$ cat config.mk
export PLATFORM = ihp-sg13g2
export DESIGN_NAME = fb_fill_arbiter
export DESIGN_NICKNAME = d
export VERILOG_FILES = /design/src/rtl/fb_fill_arbiter.sv
export SDC_FILE = /design/constraint.sdc
export NUM_CORES = 1
export LEC_CHECK = 0
export BUFFER_PORTS_ARGS = -buffer_cell sg13g2_buf_2
export CAP_MARGIN = 25
export CORE_MARGIN = 30
export CORE_UTILIZATION = 50
export CTS_BUF_LIST = sg13g2_buf_4 sg13g2_buf_8 sg13g2_buf_16
export CTS_CLUSTER_DIAMETER = 30
export DETAILED_ROUTE_END_ITERATION = 10
export PLACE_DENSITY = 0.71
export REMOVE_ABC_BUFFERS = 1
export SKIP_LAST_GASP = 1
export SYNTH_ARGS = -nofsm -noshare
export SYNTH_HDL_FRONTEND = slang
export SYNTH_SLANG_ARGS = --single-unit
$ cat constraint.sdc
create_clock -name clk -period 1.4 [get_ports clk]
set_clock_uncertainty 0.15 [all_clocks]
set_input_delay 0.14 -clock clk [delete_from_list [all_inputs] [get_ports clk]]
set_output_delay 0.14 -clock clk [all_outputs]
set_load 0.02 [all_outputs]
$ cat src/rtl/fb_fill_arbiter.sv
// Shares DPRAM port 0 between the processor pixel interface and a rectangle-fill engine.
// The processor always wins; the engine writes one pixel on every cycle the processor leaves idle.
module fb_fill_arbiter #(
    parameter int WIDTH   = 640,
    parameter int HEIGHT  = 480,
    parameter int ADDR_W  = 19,
    parameter int COORD_W = 10
) (
    input  logic               clk,
    input  logic               resetn,
    input  logic               cpu_req,
    input  logic [ADDR_W-1:0]  cpu_addr,
    input  logic               cpu_din,
    input  logic               cpu_we,
    output logic               cpu_dout,
    input  logic               cmd_start,
    output logic               cmd_ready,
    input  logic [COORD_W-1:0] cmd_x0,
    input  logic [COORD_W-1:0] cmd_x1,
    input  logic [COORD_W-1:0] cmd_y0,
    input  logic [COORD_W-1:0] cmd_y1,
    input  logic               cmd_color,
    output logic               busy,
    output logic               done,
    output logic               err,
    output logic [ADDR_W-1:0]  ram_addr,
    output logic               ram_din,
    output logic               ram_we,
    input  logic               ram_dout
);

    typedef enum logic [1:0] {IDLE, LOAD, FILL, FINISH} state_t;

    localparam logic [COORD_W-1:0] X_MAX    = COORD_W'(WIDTH - 1);
    localparam logic [COORD_W-1:0] Y_MAX    = COORD_W'(HEIGHT - 1);
    localparam logic [ADDR_W-1:0]  ROW_STEP = ADDR_W'(WIDTH);

    state_t               state_reg;
    logic [COORD_W-1:0]   x0_reg, x1_reg, y0_reg, y1_reg;
    logic                 color_reg;
    logic [COORD_W-1:0]   x_reg, y_reg;
    logic [ADDR_W-1:0]    row_base_reg;
    logic                 busy_reg, done_reg, err_reg;

    logic [COORD_W-1:0]   x1_clip, y1_clip;
    logic                 empty;
    logic [ADDR_W-1:0]    eng_addr;
    logic                 eng_wr;
    logic                 last_px;

    // Out-of-range starts are caught here too, so row_base can never exceed the frame.
    assign x1_clip  = (x1_reg > X_MAX) ? X_MAX : x1_reg;
    assign y1_clip  = (y1_reg > Y_MAX) ? Y_MAX : y1_reg;
    assign empty    = (x0_reg > x1_clip) || (y0_reg > y1_clip) ||
                      (x0_reg > X_MAX)   || (y0_reg > Y_MAX);
    assign eng_addr = row_base_reg + ADDR_W'(x_reg);
    assign eng_wr   = (state_reg == FILL) && !cpu_req;
    // x1_reg/y1_reg hold the clipped bounds once LOAD has run.
    assign last_px  = (x_reg == x1_reg) && (y_reg == y1_reg);

    always_ff @(posedge clk) begin
        if (!resetn) begin
            state_reg    <= IDLE;
            busy_reg     <= 1'b0;
            done_reg     <= 1'b0;
            err_reg      <= 1'b0;
            x_reg        <= '0;
            y_reg        <= '0;
            row_base_reg <= '0;
        end else begin
            done_reg <= 1'b0;
            case (state_reg)
                IDLE: begin
                    if (cmd_start) begin
                        x0_reg    <= cmd_x0;
                        x1_reg    <= cmd_x1;
                        y0_reg    <= cmd_y0;
                        y1_reg    <= cmd_y1;
                        color_reg <= cmd_color;
                        busy_reg  <= 1'b1;
                        err_reg   <= 1'b0;
                        state_reg <= LOAD;
                    end
                end
                LOAD: begin
                    x1_reg       <= x1_clip;
                    y1_reg       <= y1_clip;
                    x_reg        <= x0_reg;
                    y_reg        <= y0_reg;
                    row_base_reg <= ADDR_W'(y0_reg) * ROW_STEP;
                    if (empty) begin
                        err_reg   <= 1'b1;
                        done_reg  <= 1'b1;
                        state_reg <= FINISH;
                    end else begin
                        state_reg <= FILL;
                    end
                end
                FILL: begin
                    if (!cpu_req) begin
                        if (last_px) begin
                            done_reg  <= 1'b1;
                            state_reg <= FINISH;
                        end else if (x_reg == x1_reg) begin
                            x_reg        <= x0_reg;
                            y_reg        <= y_reg + COORD_W'(1);
                            row_base_reg <= row_base_reg + ROW_STEP;
                        end else begin
                            x_reg <= x_reg + COORD_W'(1);
                        end
                    end
                end
                FINISH: begin
                    busy_reg  <= 1'b0;
                    state_reg <= IDLE;
                end
                default: state_reg <= IDLE;
            endcase
        end
    end

    always_comb begin
        ram_addr = cpu_addr;
        ram_din  = cpu_din;
        ram_we   = cpu_req & cpu_we;
        if (eng_wr) begin
            ram_addr = eng_addr;
            ram_din  = color_reg;
            ram_we   = 1'b1;
        end
    end

    assign cpu_dout  = ram_dout;
    assign cmd_ready = (state_reg == IDLE);
    assign busy      = busy_reg;
    assign done      = done_reg;
    assign err       = err_reg;

endmodule

## Word-level counts from Yosys, hierarchy flattened

Cells that the tools add are included.

| storage, ports and cells | value |
|---|---|
| memories kept | 0 |
| memory bits (writable) | 0 |
| register bits | 85 |
| bits in latches | 0 |
| ROM bits | 0 |
| output and inout bits | 26 |

| cells by class | value |
|---|---|
| multiplexer cells | 35 |
| bitwise operators | 1 |
| equal/unequal tests | 11 |
| add/sub/neg operators | 4 |
| div/mod/pow operators | 0 |
| reduce and logical (&&, ||, !) cells | 17 |
| shift operators | 0 |
| $lt $le $gt $ge | 6 |
| $mul | 1 |

Operators by type and width:

| kind | number |
|---|---|
| $mux W10 | 10 |
| $pmux W10 S2 | 4 |
| $mux W19 | 4 |
| $pmux W19 S2 | 1 |
| $add A10 B1 Y10 const B | 2 |
| $eq A10 B10 Y1 | 2 |
| $gt A10 B10 Y1 | 2 |
| $gt A10 B10 Y1 const B | 2 |
| $gt A10 B9 Y1 const B | 2 |
| $add A19 B10 Y19 | 1 |
| $add A19 B10 Y19 const B | 1 |
| $reduce_and A3 Y1 | 5 |
| $mul A10 B3 Y12 const B | 1 |
| $ne A2 B2 Y1 const B | 5 |
| $mux W1 | 9 |
| $pmux W2 S4 | 1 |
| $mux W2 | 3 |
| $pmux W1 S2 | 3 |
| $reduce_bool A2 Y1 | 3 |
| $eq A2 B2 Y1 const B | 2 |
| $reduce_and A4 Y1 | 1 |
| $logic_or A1 B1 Y1 | 3 |
| $eq A2 B1 Y1 const B | 1 |
| $logic_and A1 B1 Y1 | 2 |
| other kinds (5) | 5 |

## Depth between registers and ports, before layout

Gate-level depths: netlist of the first run.

| depth | value |
|---|---|
| depth in word-level cells | 8 |
| gate-level depth with buffers | 12 |
| mapped depth without buffers | 7 |

## Least setup slack after synthesis of the first run

OpenSTA, ideal clock, no wires.

| timing path | value |
|---|---|
| path type | register to output |
| start point | register x_reg[7] |
| end point | output ram_addr[16] |
| setup slack | -0.151 ns |
| stages on the path, launching flop included | 11 |
| data arrival time | 1.261 ns |
| cells stage by stage | dfrbpq_1 buf_4 a22oi_1 o21ai_1 and3_1 buf_2 and2_1 buf_1 nand4_1 xnor2_1 a21oi_1 |

| on the way | value |
|---|---|
| longest elaborated chain between the ends | 2 |

RTL lines:

| element | RTL line | source |
|---|---|---|
| from (decl) | 41 | `logic [COORD_W-1:0] x_reg, y_reg;` |
| from (signal assigned) | 88 | `x_reg <= x0_reg;` |
| from (signal assigned) | 105 | `x_reg <= x0_reg;` |
| from (signal assigned) | 109 | `x_reg <= x_reg + COORD_W'(1);` |
| $add A19 B10 Y19 | 56 | `assign eng_addr = row_base_reg + ADDR_W'(x_reg);` |
| $mux W19 | 126 | `if (eng_wr) begin` |
| to (decl) | 26 | `output logic [ADDR_W-1:0] ram_addr,` |

No other way between the ends.

## Worst setup path in the final report of the first run

| timing path | value |
|---|---|
| start point | register x_reg[8] |
| end point | register row_base_reg[8] |

| on the way | value |
|---|---|
| longest elaborated chain between the ends | 4 |

RTL lines:

| element | RTL line | source |
|---|---|---|
| $eq A10 B10 Y1 (*) | 59, 104 |  |
| $logic_and A1 B1 Y1 | 59 | `assign last_px = (x_reg == x1_reg) && (y_reg == y1_reg);` |
| $ne A2 B2 Y1 (no line) | -- |  |
| $reduce_and A4 Y1 (no line) (*) | -- |  |
| to (signal assigned) | 90 | `row_base_reg <= ADDR_W'(y0_reg) * ROW_STEP;` |
| to (signal assigned) | 107 | `row_base_reg <= row_base_reg + ROW_STEP;` |
| to (decl) | 42 | `logic [ADDR_W-1:0] row_base_reg;` |

Every way passes the cells marked *; elsewhere a longest branch is shown, timed or not.
A chain may end at the register's enable or synchronous reset.

==> results of run 1 <==
==> power by group through the flow <==
| stage | Clock [mW] | Sequential (mW) | Combinational (mW) |
|---|---|---|---|
| finish | 2.46 | 4.83 | 6.16 |
| global route | 2.58 | 4.92 | 6.68 |
| CTS | 2.48 | 4.82 | 5.77 |
| detailed placement | 0 | 4.83 | 5.20 |
| global placement | 0 | 4.79 | 5.04 |
| floorplan | 0 | 4.98 | 2.93 |
==> through the flow <==
step | worst slack (ns) | TNS (ns) | instance area [sq um]
floorplan | -1.56 | -81.58 | 10300
detailed placement | -0.268 | -6.24 | 12500
CTS | -0.395 | -9.53 | 14700
global route | -0.520 | -19.42 | 15000
global placement | -0.207 | -5.04 | 12500
finish | -0.399 | -14.31 | 15000
==> placed cells by master, fill, tap and decap left out, types with 16 or more instances in the layout <==
cell / count
buf_2: 116
dlygate4sd3_1: 43
nor2_1: 58
xnor2_1: 24
a22oi_1: 43
dfrbpq_1: 71
buf_1: 167
mux2_1: 27
and2_1: 18
nand3_1: 32
buf_8: 27
xor2_1: 22
a21oi_1: 52
tiehi: 78
o21ai_1: 78
nand4_1: 16
nand2_1: 48
inv_1: 67
a21o_1: 18
buf_16: 20
==> layout make-up <==
class,instances,area [sq um]
tie cells,78,566
clock buffers,17,749
multi-input cells,537,5660
clock inverters,2,10.9
repair buffers,359,3800
inverters,65,354
flip-flops and latches,78,3830
fillers,967,5910
==> routing by layer <==
metal | vias to the layer above | global-route usage [%]
Metal5 | - | 0
Metal2 | 2986 | 21.1
Metal3 | 285 | 13.6
Metal1 | 3334 | -
Metal4 | 12 | 0.218
==> path summary, 6_finish.rpt <==
| check | from | end | slack (ns) | cells past startpoint |
|---|---|---|---|---|
| hold / removal | cmd_start | busy | 0.02 | 4 |
| setup / recovery | x_reg[8] | row_base_reg[8] | -0.40 | 13 |
| hold reg to reg | color_reg | color_reg | 0.18 | 1 |
| setup reg to reg | x_reg[8] | row_base_reg[8] | -0.40 | 13 |
==> critical path: stages, from the launching register on <==
cell      delay (ns)
dfrbpq_2        0.19
buf_1           0.08
buf_8           0.08
xor2_1          0.10
nor4_2          0.18
nand4_1         0.21
o21ai_1         0.13
buf_2           0.13
buf_2           0.10
buf_8           0.08
buf_1           0.07
o21ai_1         0.05
a22oi_1         0.08
nor2_1          0.04
==> cells by family after synthesis <==
group	after synthesis
compound gates	208
xor+xnor	46
buf+inv	148
flops	78
mux	27
other cells	1
simple gates	256
==> timing repair <==
| action | CTS | global route |
|---|---|---|
| pin swaps | 34 | 27 |
| resized for setup | 64 | 37 |
| setup buffers | 29 | 16 |
| endpoints found under the hold margin | 42 | 0 |
| endpoints found under the setup margin | 56 | 63 |
| hold buffers | 43 | 0 |
==> impl_metrics.csv, run 1 <==
group,metric,value,unit
hold_path,hold_path_class,"in -> reg",
synth,ys_seq_area_share,35.9,%
synth,yosysTopAreaCell,"dfrbpq_1",
synth,synth-xor-area-share,6.28,%
synth,ys.flop_type,"dfrbpq_1",
synth,synth_cell_types,34,
cells_and_area,diodes,0,
synth,ys_ff_latch,78,
cells_and_area,fin_util,71.7,%
floorplanning,die_h,206,microns
worst_setup_path,path_max_fanout,8,
global_routing,overflow,0,
cts,numClockSinks,78,
cells_and_area,fin_cells,1136,
synth,synth_top_cells_by_count,"dfrbpq_1 (78), o21ai_1 (78), inv_1 (65)",
power_and_ir_drop,p_comb_share,45.8,%
drt,totalWireLength,27900,microns
sta,tightest_slew,0.229,ns
floorplanning,rows,38,
global_routing,grt_max_degree,17,
sta,hold_slack,0.0187,ns
synth,synth_warnings,1,
sta,drv_fanout,1,
worst_setup_path,critPathLaunchType,"flip-flop",
worst_setup_path,end_kind,"flip-flop",
cts,path_clk_slew,0.03,ns
drt,highest_layer,"Metal5",
run_status,violations,"fanout limit, setup timing",
drt,drc_errors,0,
cells_and_area,fin_nets,1203,
cts,clockBufferDepth,2,
sta,hold_viol_final,0,
floorplanning,start_util,50.9,%
cells_and_area,largest_reg_flops,12,
synth,syn-cell-area,10600,sq um
global_routing,grt_pass1_vias,6425,
floorplanning,die_w,206,microns
sta,setup_viol,56,
cells_and_area,drive_gt1_share,17.9,%
floorplanning,core-area,20900,sq um
synth,synthSimpleGateAreaFrac,21.4,%
worst_setup_path,worstSetupPathType,"reg -> reg",
placed_design,dp_hpwl,21000,microns
drt,avgRoutedWirePerCell,24.6,microns
job,drv_cap,0,
power_and_ir_drop,clkPwrFrac,18.3,%
power_and_ir_drop,power.switching,4.64,mW
drt,drt_iter0_drc,459,
cts,htreeDepth,4,
floorplanning,well_tap_count,0,
power_and_ir_drop,ir_drop,15.5,mV
drt,final_antenna_net_count,0,
sta,slew_viol_final,0,
power_and_ir_drop,power.leakage,491,nW
synth,synth_comb_area_leader,"simple AND/OR/NAND/NOR gates",
synth,syn_inst,764,
synth,synth_area_leaders,"dfrbpq_1 (36%), o21ai_1 (6.7%), a21oi_1 (4.9%), mux2_1 (4.6%), a22oi_1 (4.4%)",
synth,synth_top_area_share,35.9,%
cts,cts_tree,"built",
power_and_ir_drop,powerDensity,898,nW/um^2
global_routing,grt_antenna_before_repair,0,
drt,wl_metal3,12100,microns
placed_design,io_buffers,90,
synth,synth_compound_gate_area_share,19.6,%
sta,relSlewSlack,90.9,%
sta,rsz0062_at_grt,"yes",
cts,cts_root_buf,"buf_8",
drt,viasPerCell,5.82,
drt,first_pass_iters,5,
cts,clk_latency,0.30,ns
drt,via_count,6617,
power_and_ir_drop,netSwitchingFraction,34.5,%
placed_design,gp_congestion,0.539,
floorplanning,num_io_pins,93,
synth,synthMuxAreaShare,4.61,%
synth,synth_area_per_cell,13.9,sq um
power_and_ir_drop,seq_power_share,35.9,%
power_and_ir_drop,finalPower,13.5,mW
sta,finalCriticalPeriod,1.80,ns
sta,setup_slack,-0.399,ns
worst_setup_path,critical_path_required,1.43,ns
sta,period_share,129,%
drt,wl_metal2,14200,microns
power_and_ir_drop,p_int,8.81,mW
cts,cts_buffers,17,
global_routing,grt_usage,8.52,%
floorplanning,dieArea,42400,sq um
worst_setup_path,arrival,1.83,ns
drt,metal4_length,1580,microns
run_status,outcome,"complete, but fails checks",
global_routing,grt_pass1_wl,41800,microns
cells_and_area,syn_to_final_growth,40.8,%
sta,max_freq,0.556,GHz
placed_design,dp.cells,1033,
No activity file was read; power rests on OpenSTA's default activity.
==> inputs of run 2 (changes only) <==
--- a/config.mk
+++ b/config.mk
@@ -12,7 +12,7 @@
 export CTS_BUF_LIST = sg13g2_buf_4 sg13g2_buf_8 sg13g2_buf_16
 export CTS_CLUSTER_DIAMETER = 30
 export DETAILED_ROUTE_END_ITERATION = 10
-export PLACE_DENSITY = 0.71
+export PLACE_DENSITY = 0.69
 export REMOVE_ABC_BUFFERS = 1
 export SKIP_LAST_GASP = 1
 export SYNTH_ARGS = -nofsm -noshare
==> constraint.sdc (replaced) <==
create_clock -name clk -period 1.9 [get_ports clk]
set_clock_uncertainty 0.15 [all_clocks]
set_input_delay 0.19 -clock clk [delete_from_list [all_inputs] [get_ports clk]]
set_output_delay 0.19 -clock clk [all_outputs]
set_load 0.02 [all_outputs]
==> run 2 against run 1 <==
Compared with the run above:
- the flow finishes with violations (fanout limit)
- clock power is 26% lower
- register-to-register slack better by 0.53 ns
- combinational power is 43% lower
- global-route usage is 0.65 points lower
- setup slack better by 0.45 ns
- sequential power is 24% lower
- largest power group is now registers
==> impl_metrics.csv, run 2 (synthesized netlist as in run 1, its figures left out) <==
group,metric,value,unit
global_routing,grt_pass1_vias,5832,
sta,max_freq,0.540,GHz
run_status,outcome,"complete, but fails checks",
cts,clockBufferDepth,2,
drt,drt_iter0_drc,346,
sta,finalCriticalPeriod,1.85,ns
power_and_ir_drop,netSwitchingFraction,34.5,%
cts,cts_buffers,17,
global_routing,grt_max_degree,17,
worst_setup_path,end_kind,"output port",
sta,setup_viol,0,
power_and_ir_drop,finalPower,8.98,mW
floorplanning,dieArea,42400,sq um
floorplanning,start_util,50.9,%
sta,hold_slack,0.0767,ns
sta,rsz0062_at_grt,"yes",
job,drv_cap,0,
power_and_ir_drop,seq_power_share,40.9,%
worst_setup_path,critical_path_required,1.56,ns
worst_setup_path,path_delay_family,"compound AO/OA/AOI/OAI gates",
drt,via_count,5925,
cells_and_area,largest_reg_flops,12,
cells_and_area,fin_util,63.3,%
sta,hold_viol_final,0,
global_routing,grt_antenna_before_repair,0,
cts,numClockSinks,78,
drt,totalWireLength,25100,microns
floorplanning,rows,38,
sta,period_share,97.4,%
worst_setup_path,arrival,1.51,ns
drt,drc_errors,0,
power_and_ir_drop,power.leakage,565,nW
power_and_ir_drop,clkPwrFrac,20.2,%
cells_and_area,final_cell_area,13200,sq um
cells_and_area,syn_to_final_growth,24.2,%
placed_design,gp_congestion,0.533,
cells_and_area,fin_cells,998,
run_status,violations,"fanout limit",
hold_path,hold_path_class,"in -> reg",
cells_and_area,diodes,0,
power_and_ir_drop,power.switching,3.10,mW
worst_setup_path,path_max_fanout,7,
drt,viasPerCell,5.94,
cells_and_area,layout_common_cells,"buf_2 (100), o21ai_1 (78), tiehi (78), buf_1 (78), dfrbpq_1 (73)",
drt,final_antenna_net_count,0,
cts,htreeDepth,4,
sta,tightest_slew,0.419,ns
sta,setup_slack,0.0490,ns
cts,cts_root_buf,"buf_8",
floorplanning,die_w,206,microns
sta,slew_viol_final,0,
placed_design,io_buffers,90,
worst_setup_path,slowest_delay,0.22,ns
power_and_ir_drop,p_int,5.88,mW
worst_setup_path,worstPathCellList,"a22oi_1 > o21ai_1 > and3_2 > buf_2 > nand3_1 > xor2_1 > a21oi_1 > buf_2",
floorplanning,num_io_pins,93,
sta,fin_setup_tns,0,ns
sta,drv_fanout,1,
cells_and_area,fin_nets,1065,
global_routing,overflow,0,
placed_design,dp_hpwl,19700,microns
power_and_ir_drop,p_comb_share,38.9,%
global_routing,grt_usage,7.87,%
cells_and_area,drive_gt1_share,13.0,%
drt,first_pass_iters,4,
cts,path_clk_slew,0.03,ns
cts,clk_latency,0.30,ns
floorplanning,well_tap_count,0,
drt,avgRoutedWirePerCell,25.1,microns
worst_setup_path,worstSetupPathType,"reg -> out",
worst_setup_path,cp_slowest_cell,"dfrbpq_2",
sta,relSlewSlack,83.3,%
worst_setup_path,critPathLaunchType,"flip-flop",
placed_design,pre_cts_slack,0.104,ns
cts,cts_tree,"built",
floorplanning,core-area,20900,sq um
power_and_ir_drop,ir_drop,9.78,mV
power_and_ir_drop,powerDensity,680,nW/um^2
placed_design,dpl_cell_area,11600,sq um
worst_setup_path,path_buf_inv,2,
floorplanning,die_h,206,microns
global_routing,grt_pass1_wl,38600,microns
placed_design,dp.cells,920,
worst_setup_path,crit_top_cell,"buf_2",
cells_and_area,layout_commonest_cell,"buf_2",
## run 2: final timing paths
kind | cells past startpoint | start | endpoint | slack (ns)
worst max-delay path | 8 | row_base_reg[7] | ram_addr[18] | 0.05
worst min-delay path | 4 | cmd_start | busy | 0.08
worst max register to register | 10 | state_reg[0] | y_reg[4] | 0.13
worst min register to register | 1 | color_reg | color_reg | 0.17
## run 2: power groups by stage
stage | Sequential [mW] | Combinational [mW] | Clock [mW]
5_1_grt | 3.76 | 3.86 | 1.89
2_1_floorplan | 3.67 | 2.16 | 0
3_3_place_gp | 3.68 | 3.22 | 0
3_5_place_dp | 3.70 | 3.30 | 0
4_1_cts | 3.68 | 3.41 | 1.83
6_report | 3.68 | 3.49 | 1.81
## run 2: final cells by class
| type | count | area (sq um) |
|---|---|---|
| sequential | 78 | 3830 |
| clock inverter | 2 | 10.9 |
| inverter | 65 | 354 |
| clock buffer | 17 | 749 |
| tie | 78 | 566 |
| fill | 1085 | 7680 |
| multi-input combinational | 537 | 5520 |
| timing repair buffer | 221 | 2180 |
## run 2: repair_timing
action,in CTS,in global routing
hold buffers,42,0
setup buffers,2,15
setup endpoints to repair,11,19
pin swaps,2,6
endpoints found under the hold margin,44,0
resized for setup,6,6
## run 2: worst reg2reg max path, delay by kind of cell (launching register included)
kind                   cells  stage delay, ns
buffers and inverters      5            0.78
flip-flops                 1            0.27
AND/OR/NAND/NOR            3            0.26
AO/OA/AOI/OAI              2            0.20
## run 2: layer usage
metal	track usage (%)	up-vias	wire length, microns
Metal5	0	-	0
Metal2	18.9	2685	12700
Metal3	13.1	184	11500
Metal1	-	3056	-
Metal4	0.166	0	860
==> inputs of run 3 (changes only) <==
--- a/config.mk
+++ b/config.mk
@@ -12,7 +12,7 @@
 export CTS_BUF_LIST = sg13g2_buf_4 sg13g2_buf_8 sg13g2_buf_16
 export CTS_CLUSTER_DIAMETER = 30
 export DETAILED_ROUTE_END_ITERATION = 10
-export PLACE_DENSITY = 0.69
+export PLACE_DENSITY = 0.77
 export REMOVE_ABC_BUFFERS = 1
 export SKIP_LAST_GASP = 1
 export SYNTH_ARGS = -nofsm -noshare
==> run 3 against run 2 <==
Compared with the run above:
- the flow still finishes with violations (fanout limit)
- total power is 1.5% lower
- register-to-register slack better by 0.06 ns
- via count is 3.0% lower
- sequential cell count stayed put
- maximum frequency is 1.6% higher
- highest routed layer is now Metal5
- largest cell class unchanged
- worst hold slack worse by 0.043 ns
- non-clock buffer count is 10 lower
- global-route usage is 0.47 points lower
- final area is 0.77% lower
==> impl_metrics.csv, run 3 (synthesized netlist as in run 1, its figures left out) <==
group,metric,value,unit
worst_setup_path,critPathLaunchType,"flip-flop",
cells_and_area,drive_gt1_share,12.7,%
hold_path,min_from,"resetn",
cells_and_area,fin_nets,1055,
global_routing,grt_max_degree,17,
placed_design,dp_hpwl,18200,microns
floorplanning,start_util,50.9,%
hold_path,holdPathEnd,"busy",
drt,viasPerCell,5.82,
power_and_ir_drop,powerDensity,675,nW/um^2
cts,htreeDepth,4,
sta,relSlewSlack,83.2,%
worst_setup_path,worstSetupPathType,"reg -> out",
power_and_ir_drop,p_int,5.84,mW
cts,cts_root_buf,"buf_8",
worst_setup_path,end_kind,"output port",
drt,totalWireLength,23600,microns
cells_and_area,diodes,0,
floorplanning,well_tap_count,0,
worst_setup_path,path_max_fanout,5,
cts,numClockSinks,78,
cts,cts_tree,"built",
sta,hold_viol_final,0,
power_and_ir_drop,seq_power_share,41.8,%
power_and_ir_drop,power.leakage,563,nW
sta,fin_setup_tns,0,ns
cells_and_area,layout_commonest_cell,"buf_2",
hold_path,hold_path_class,"in -> reg",
floorplanning,core-area,20900,sq um
global_routing,grt_pass1_vias,5747,
power_and_ir_drop,netSwitchingFraction,34.0,%
sta,max_freq,0.549,GHz
worst_setup_path,critical_path_required,1.56,ns
floorplanning,dieArea,42400,sq um
cts,clk_latency,0.30,ns
drt,via_count,5750,
worst_setup_path,r2r-start,"x_reg[8]",
placed_design,pre_cts_slack,0.182,ns
global_routing,grt_usage,7.40,%
global_routing,overflow,0,
sta,finalCriticalPeriod,1.82,ns
drt,avgRoutedWirePerCell,23.9,microns
sta,hold_slack,0.0336,ns
drt,drc_errors,0,
placed_design,gp_congestion,0.534,
sta,slew_viol_final,0,
run_status,violations,"fanout limit",
floorplanning,rows,38,
hold_path,holdPathStages,3,
global_routing,grt_antenna_before_repair,0,
power_and_ir_drop,ir_drop,14.4,mV
cells_and_area,syn_to_final_growth,23.2,%
power_and_ir_drop,p_comb_share,37.7,%
power_and_ir_drop,clkPwrFrac,20.5,%
run_status,outcome,"complete, but fails checks",
cts,cts_buffers,17,
global_routing,grt_pass1_wl,36500,microns
placed_design,io_buffers,90,
drt,drt_iter0_drc,365,
sta,drv_fanout,1,
sta,setup_viol,0,
sta,setup_slack,0.0788,ns
worst_setup_path,reg2reg_setup_slack,0.19,ns
power_and_ir_drop,power.switching,3.01,mW
worst_setup_path,r2r_cells,10,
drt,first_pass_iters,4,
drt,final_antenna_net_count,0,
cells_and_area,largest_reg_flops,12,
floorplanning,die_h,206,microns
floorplanning,die_w,206,microns
worst_setup_path,arrival,1.48,ns
floorplanning,num_io_pins,93,
sta,period_share,95.9,%
cts,clockBufferDepth,2,
cells_and_area,layout_common_cells,"buf_2 (95), o21ai_1 (78), tiehi (78)",
worst_setup_path,r2r-end,"y_reg[5]",
sta,tightest_slew,0.421,ns
job,drv_cap,0,
cts,path_clk_slew,0.03,ns
run 3: cell type report:
class                   count  area [sq um]
clock buffers              17           749
clock inverters             2          10.9
fillers                  1120          7780
inverters                  65           354
multi-input cells         537          5530
flip-flops and latches     78          3830
tie cells                  78           566
repair buffers            211          2080
run 3: worst max-delay path by stage:
| stage | from | to | slack, ns | cells after the start |
|---|---|---|---|---|
| after floorplan | state_reg[1] | row_base_reg[7] | -1.06 | 6 |
| after global placement | row_base_reg[7] | row_base_reg[17] | 0.24 | 7 |
| after detailed placement | x_reg[8] | ram_addr[16] | 0.18 | 8 |
| after CTS | x_reg[8] | ram_addr[16] | 0.02 | 8 |
| after global routing | row_base_reg[8] | ram_addr[16] | -0.01 | 8 |
| final | row_base_reg[8] | ram_addr[16] | 0.08 | 8 |
run 3: critical path, cell delays in order (launching register included):
cell and delay [ns]:
dfrbpq_2 0.20, a22oi_1 0.09, o21ai_1 0.14, and3_2 0.18
and2_2 0.13, nand4_1 0.11, xnor2_1 0.12, a21oi_1 0.08
buf_2 0.12
run 3: per-stage QoR:
stage	power, mW	cells	instance area (sq um)	util (%)
2_1_floorplan	5.83	758	10300	-
3_3_place_gp	6.82	915	11600	55.4
3_5_place_dp	6.89	915	11600	55.4
4_1_cts	8.80	977	13000	62.3
5_1_grt	9.37	988	13100	62.8
6_report	8.85	988	13100	62.8
run 3: routing by layer:
layer	routed length, microns	up-vias	GRT usage, %
Metal1	-	3031	-
Metal2	12000	2535	17.9
Metal3	10800	181	12.2
Metal4	823	3	0
Metal5	23	-	0
run 3: power groups by stage:
stage	Combinational (mW)	Clock (mW)	Sequential [mW]
2_1_floorplan	2.16	0	3.67
3_3_place_gp	3.11	0	3.71
3_5_place_dp	3.16	0	3.72
4_1_cts	3.25	1.83	3.71
5_1_grt	3.70	1.90	3.77
6_report	3.34	1.82	3.70
run 3: what timing repair did:
item	4_1_cts	5_1_grt
setup endpoints to repair	3	18
hold endpoints to repair	41	0
setup buffers	2	11
hold buffers	41	0
pin swaps	3	3
resized for setup	5	4
